<file path="config.mk">
export PLATFORM = ihp-sg13g2
export DESIGN_NAME = wb_port_arbiter
export DESIGN_NICKNAME = d
export VERILOG_FILES = /design/src/rtl/wb_port_arbiter.sv
export SDC_FILE = /design/constraint.sdc
export NUM_CORES = 1
export LEC_CHECK = 0
export BUFFER_PORTS_ARGS = -buffer_cell sg13g2_buf_2
export CORE_ASPECT_RATIO = 0.7
export CORE_MARGIN = 30
export CORE_UTILIZATION = 46
export CTS_CLUSTER_DIAMETER = 40
export DETAILED_ROUTE_END_ITERATION = 12
export PLACE_DENSITY = 0.84
export SLEW_MARGIN = 20
export SYNTH_ARGS = -nofsm -noshare
export SYNTH_HDL_FRONTEND = slang
export SYNTH_SLANG_ARGS = --single-unit
</file>
<file path="constraint.sdc">
create_clock -name clk -period 1.1 [get_ports clk]
set_clock_uncertainty 0.05 [all_clocks]
set_input_delay 0.22 -clock clk [delete_from_list [all_inputs] [get_ports clk]]
set_output_delay 0.22 -clock clk [all_outputs]
set_load 0.02 [all_outputs]
</file>
<file path="src/rtl/wb_port_arbiter.sv">
// Register-file write-port arbiter: pipeline writeback vs. one held long-latency result.
// Optional anti-starvation aging is compiled in with `define WB_ARB_AGING_EN.
module wb_port_arbiter #(
  parameter int MAX_WAIT = 4,
  parameter int AGE_W    = 4
) (
  input  logic        clk,
  input  logic        rst_n,
  input  logic        pipe_valid,
  output logic        pipe_ready,
  input  logic [4:0]  pipe_rd,
  input  logic [31:0] pipe_data,
  input  logic        lu_valid,
  output logic        lu_ready,
  input  logic [4:0]  lu_rd,
  input  logic [31:0] lu_data,
  output logic        rf_we,
  output logic [4:0]  rf_waddr,
  output logic [31:0] rf_wdata,
  output logic        pend_valid,
  output logic [4:0]  pend_rd
);

  // Handshake: a transfer happens in a cycle where valid && ready; ready never depends on valid.
  logic        r_hold_valid;
  logic [4:0]  r_hold_rd;
  logic [31:0] r_hold_data;

  logic w_force;
  logic w_lu_load;
  logic w_grant_pipe;
  logic w_grant_hold;

  assign lu_ready     = !r_hold_valid;
  assign pipe_ready   = !w_force;
  assign w_lu_load    = lu_valid && !r_hold_valid;
  assign w_grant_pipe = pipe_valid && !w_force;
  assign w_grant_hold = r_hold_valid && (w_force || !pipe_valid);
  assign pend_valid   = r_hold_valid;
  assign pend_rd      = r_hold_rd;

`ifdef WB_ARB_AGING_EN
  localparam logic [AGE_W-1:0] AGE_MAX = AGE_W'(MAX_WAIT);

  logic [AGE_W-1:0] r_age;

  assign w_force = r_hold_valid && (r_age == AGE_MAX);

  // Counts cycles the held entry lost arbitration, saturating at the force threshold.
  always_ff @(posedge clk or negedge rst_n) begin
    if (!rst_n) begin
      r_age <= '0;
    end else if (w_lu_load || w_grant_hold) begin
      r_age <= '0;
    end else if (r_hold_valid && (r_age != AGE_MAX)) begin
      r_age <= r_age + AGE_W'(1);
    end
  end
`else
  logic [AGE_W-1:0] w_unused_cfg;

  assign w_force      = 1'b0;
  assign w_unused_cfg = AGE_W'(MAX_WAIT);
`endif

  always_ff @(posedge clk or negedge rst_n) begin
    if (!rst_n) begin
      r_hold_valid <= 1'b0;
      r_hold_rd    <= '0;
      r_hold_data  <= '0;
    end else if (w_grant_hold) begin
      r_hold_valid <= 1'b0;
    end else if (w_lu_load) begin
      r_hold_valid <= 1'b1;
      r_hold_rd    <= lu_rd;
      r_hold_data  <= lu_data;
    end
  end

  // Writes to x0 are consumed as grants but never raise the write enable.
  always_ff @(posedge clk or negedge rst_n) begin
    if (!rst_n) begin
      rf_we    <= 1'b0;
      rf_waddr <= '0;
      rf_wdata <= '0;
    end else if (w_grant_pipe) begin
      rf_we    <= (pipe_rd != 5'd0);
      rf_waddr <= pipe_rd;
      rf_wdata <= pipe_data;
    end else if (w_grant_hold) begin
      rf_we    <= (r_hold_rd != 5'd0);
      rf_waddr <= r_hold_rd;
      rf_wdata <= r_hold_data;
    end else begin
      rf_we    <= 1'b0;
    end
  end

endmodule
</file>
**Word-level counts from Yosys, hierarchy flattened**

Cells that the tools add are included.

- Output and inout bits: 46
- Register bits after elaboration: 76
- Bits of input ports: 78
- Word-level logic and storage cells: 24

- Reduce and logical (&&, ||, !) cells: 9
- Muxes and demuxes: 8
- Bitwise logic cells: 1

Operator list:

| cell | count |
|---|---|
| $mux 32 | 2 |
| $mux 5 | 2 |
| $reduce_bool 5->1 | 2 |
| $mux 1 | 4 |
| $reduce_bool 2->1 | 2 |
| $logic_and 1x1->1 | 2 |
| $logic_not 1->1 | 2 |
| $reduce_and 2->1 | 1 |
| $not 1->1 | 1 |

**Logic depth before layout (Yosys ltp)**

- Depth in word-level cells: 4
- Mapped depth: 6
- Depth with buffers taken out: 3

**Worst setup path before layout**

OpenSTA, ideal clock, no wires.

- Kind: register to register
- Start point: reg r_hold_valid, in the netlist pend_valid
- End point: reg r_hold_rd[3], in the netlist pend_rd[3]
- Data required time: 0.928 ns
- Path buffers: 3
- Library setup time: 0.122 ns
- Setup slack: 0.203 ns
- Cell stages (with the launch flop): 6
- Arrival time: 0.725 ns
- Period minus slack after synthesis: 0.897 ns
- Cell sequence: dfrbpq_1 > buf_8 > nor2b_2 > buf_8 > buf_8 > mux2_1

- Cells in the longest elaborated chain, start to end: 3
- Elaborated cells on any way between the ends: 5
- Classes of those cells: bitwise: 1; reduce/logical: 4

RTL lines:

| what | RTL line | source |
|---|---|---|
| from (decl) | 25 | `logic r_hold_valid;` |
| from (signal assigned) | 68 | `r_hold_valid <= 1'b0;` |
| from (signal assigned) | 72 | `r_hold_valid <= 1'b0;` |
| from (signal assigned) | 74 | `r_hold_valid <= 1'b1;` |
| $logic_not 1->1 / $logic_and 1x1->1 (equally long branches) | 36, 38 |  |
| $logic_and 1x1->1 / $not 1->1 (equally long branches) | n/a |  |
| $reduce_and 2->1 (no line) * | n/a |  |
| to (signal assigned) | 75 | `r_hold_rd <= lu_rd;` |
| to (decl) | 26 | `logic [4:0] r_hold_rd;` |

Every way passes the cells marked *; elsewhere a longest branch is shown, timed or not.
A chain may end at the register's enable or synchronous reset.

**Final worst setup path**

- Start point: reg r_hold_valid, in the netlist pend_valid
- End point: out lu_ready

- Cells in the longest elaborated chain, start to end: 1

RTL lines:

| what | RTL line | source |
|---|---|---|
| $logic_not 1->1 | 34 | `assign lu_ready = !r_hold_valid;` |
| to (decl) | 14 | `output logic lu_ready,` |

Every way passes these cells.

==> insert_results.sql <==
INSERT INTO impl_metrics (metric_group, metric, value, unit) VALUES
('global_routing', 'grt_antenna_before_repair', '0', ''),
('yosys', 'synthesis.nets', '371', ''),
('setup_path', 'reg2reg_setup_slack', '70', 'ps'),
('setup_path', 'critical_path.endpoint_type', 'output port', ''),
('sta', 'number_of_max_fanout_violations_in_the_final_report', '1', ''),
('clock_network', 'clockRootBuffer', 'buf_4', ''),
('route', 'antenna_left', '0', ''),
('yosys', 'synth_warnings', '1', ''),
('setup_path', 'worst-setup-path-type', 'reg -> out', ''),
('power_and_ir_drop', 'worst_vdd_drop', '0.0109', 'V'),
('floorplanning', 'die_h', '156', 'µm'),
('power_and_ir_drop', 'power-per-cell-area', '903', 'nW/µm²'),
('final_layout', 'fin_nets', '581', ''),
('final_layout', 'finish.cell_count_without_fillers', '505', ''),
('placement', 'dpl.hpwl', '12.4', 'mm'),
('flow_run', 'drv_cap', '0', ''),
('yosys', 'yosys.cell_types.count', '15', ''),
('clock_network', 'ctsLongestPathBuffers', '2', ''),
('yosys', 'synthDominantAreaCellType', 'dfrbpq_1', ''),
('clock_network', 'clock_sinks', '76', ''),
('run_status', 'violations_in_the_final_reports', 'fanout limit', ''),
('route', 'drt_iter0_markers', '129', ''),
('power_and_ir_drop', 'power.static_leakage', '349', 'nW'),
('floorplanning', 'start_util', '47.1', '%'),
('final_layout', 'antenna_cells', '0', ''),
('global_routing', 'grt_usage', '6.65', '%'),
('floorplanning', 'rows', '25', ''),
('sta', 'post-route-worst-setup-slack', '36.1', 'ps'),
('final_layout', 'final_layout_size_suffix_gt1_share', '32.9', '%'),
('setup_path', 'timing.rr.end', 'rf_wdata[4]', ''),
('global_routing', 'pin_count_of_the_biggest_net_entering_global_routing', '17', ''),
('setup_path', 'worst_r2r_startpoint', 'pend_valid', ''),
('yosys', 'syn-cell-area', '6110', 'µm²'),
('min_path', 'min_delay_worst_endpoint', 'rf_wdata[5]', ''),
('min_path', 'worst_hold_startpoint', 'pipe_data[5]', ''),
('route', 'vias_per_cell', '5.56', ''),
('run_status', 'outcome', 'finished with violations', ''),
('floorplanning', 'core_area', '13000', 'µm²'),
('sta', 'ratio_of_final_minimum_period_to_clock_period', '96.7', '%'),
('yosys', 'synth-main-ff-cell', 'dfrbpq_1', ''),
('yosys', 'syn_area_per_cell', '20.8', 'µm²'),
('yosys', 'synth.yosys.seq_area_share', '61.0', '%'),
('placement', 'gp_routability_congestion', '0.602', ''),
('floorplanning', 'taps', '0', ''),
('sta', 'finalHoldViolCount', '0', ''),
('sta', 'report.final.slew_viol_count', '0', ''),
('sta', 'rsz0062_at_grt', 'yes', ''),
('placement', 'port-buffer-count', '122', ''),
('yosys', 'top_post_synthesis_cells_by_area', 'dfrbpq_1 61%, mux2_1 11%, o21ai_1 5.9%, a21oi_1 5.5%, and2_1 5.5%', ''),
('clock_network', 'cts_buffers', '17', ''),
('sta', 'max_slew_margin', '92.4', '%'),
('route', 'routed-wl-metal3', '8.32', 'mm'),
('sta', 'setup_viol', '0', ''),
('global_routing', 'grt_pass1_vias', '3005', ''),
('sta', 'worst_slew_pin_slew', '190', 'ps'),
('setup_path', 'critPathMaxFanout', '7', ''),
('placement', 'dpl.cell_count', '441', ''),
('final_layout', 'area_growth_syn_to_layout', '41.0', '%'),
('floorplanning', 'design.die.area', '30900', 'µm²'),
('min_path', 'whs_path_depth', '3', ''),
('yosys', 'ys_seq_elements', '76', ''),
('route', 'drt-pass1-iter-count', '4', ''),
('route', 'route.vias.total', '2809', ''),
('min_path', 'min_path_type', 'in -> reg', ''),
('setup_path', 'critical_path_arrival', '790', 'ps'),
('yosys', 'synth.most_common_cell', 'dfrbpq_1', ''),
('setup_path', 'crit_start', 'pend_valid', ''),
('clock_network', 'clk_pin_slew', '30', 'ps'),
('route', 'drc', '0', ''),
('yosys', 'synth_top_cells_by_count', '76 x dfrbpq_1, 40 x o21ai_1', ''),
('clock_network', 'cts_max_level', '4', '');
[worst max-delay path by stage]
stage | endpoint | slack (ps)
6_report | lu_ready | 40
5_1_grt | lu_ready | -30
4_1_cts | lu_ready | 30
3_5_place_dp | r_hold_data[17] | 100
3_3_place_gp | r_hold_data[23] | 120
2_1_floorplan | pend_rd[3] | 200
[per-layer routing]
| metal | up-vias | share of wire (%) | GRT usage [%] |
|---|---|---|---|
| Metal1 | 1473 | - | - |
| Metal2 | 1298 | 48 | 13.6 |
| Metal3 | 38 | 51 | 13.0 |
| Metal4 | 0 | 1.2 | 0 |
| Metal5 | - | 0 | 0 |
[flip-flops by register name, summed over array words and instances (netlist names)]
| signal | cells |
|---|---|
| pend_valid | 1 |
| r_hold_data | 32 |
| rf_we | 1 |
| rf_waddr | 5 |
| rf_wdata | 32 |
| pend_rd | 5 |
[report_power, final]
part / internal [W] / total, W / switching, W
Combinational: 0.000760 / 0.00142 / 0.000657
Sequential: 0.00433 / 0.00452 / 0.000189
Clock: 0.00111 / 0.00184 / 0.000731
Total: 0.00619 / 0.00777 / 0.00158
[worst max-delay path: stages (launching register included)]
cell and delay, ps:
dfrbpq_2 210, inv_2 70, buf_8 100, buf_8 80
[logic make-up (layout without fill, tap and decap cells)]
group                  Yosys count  count (layout)  share of synthesized area, %
other                            1               1                         0.119
AO/OA/AOI/OAI                   78              78                          11.6
AND/OR/NAND/NOR                 77              77                          10.6
multiplexers                    37              37                          11.0
flip-flops                      76              76                          61.0
buffers and inverters           24             236                          5.68
[stage by stage]
step	power [W]	area, µm²	util (%)	setup TNS (ps)
final	0.00777	8610	66.3	0
after global routing	0.00804	8610	66.3	-79.3
after CTS	0.00770	8180	63.1	0
after detailed placement	0.00578	7420	57.2	0
after global placement	0.00573	7420	57.2	0
after floorplan	0.00525	6110	-	0
[cells in the final DEF (no fill, tap or decap), types with 2 or more instances in the layout]
cell,count
buf_2,129
dfrbpq_1,75
o21ai_1,40
mux2_1,37
and2_1,37
a21oi_1,37
nand2_1,37
dlygate4sd3_1,37
buf_1,31
buf_8,29
inv_1,4
buf_4,3
or4_1,2
buf_16,2
[final cells by class]
cell class / instances / area, µm²
Fill cell: 610 / 4370
Sequential cell: 76 / 3720
Timing Repair Buffer: 214 / 2430
Multi-Input combinational cell: 192 / 2030
Clock buffer: 17 / 392
Clock inverter: 4 / 21.8
Inverter: 1 / 7.26
Tie cell: 1 / 7.26
[timing repair]
action                                  in CTS  in global routing
gates resized for setup                     12                  3
endpoints found under the setup margin       2                  8
setup buffers                                1                  5
pin swaps                                    0                  0
endpoints found under the hold margin       16                 21
hold buffers                                16                 21
No activity file was read; power rests on OpenSTA's default activity.
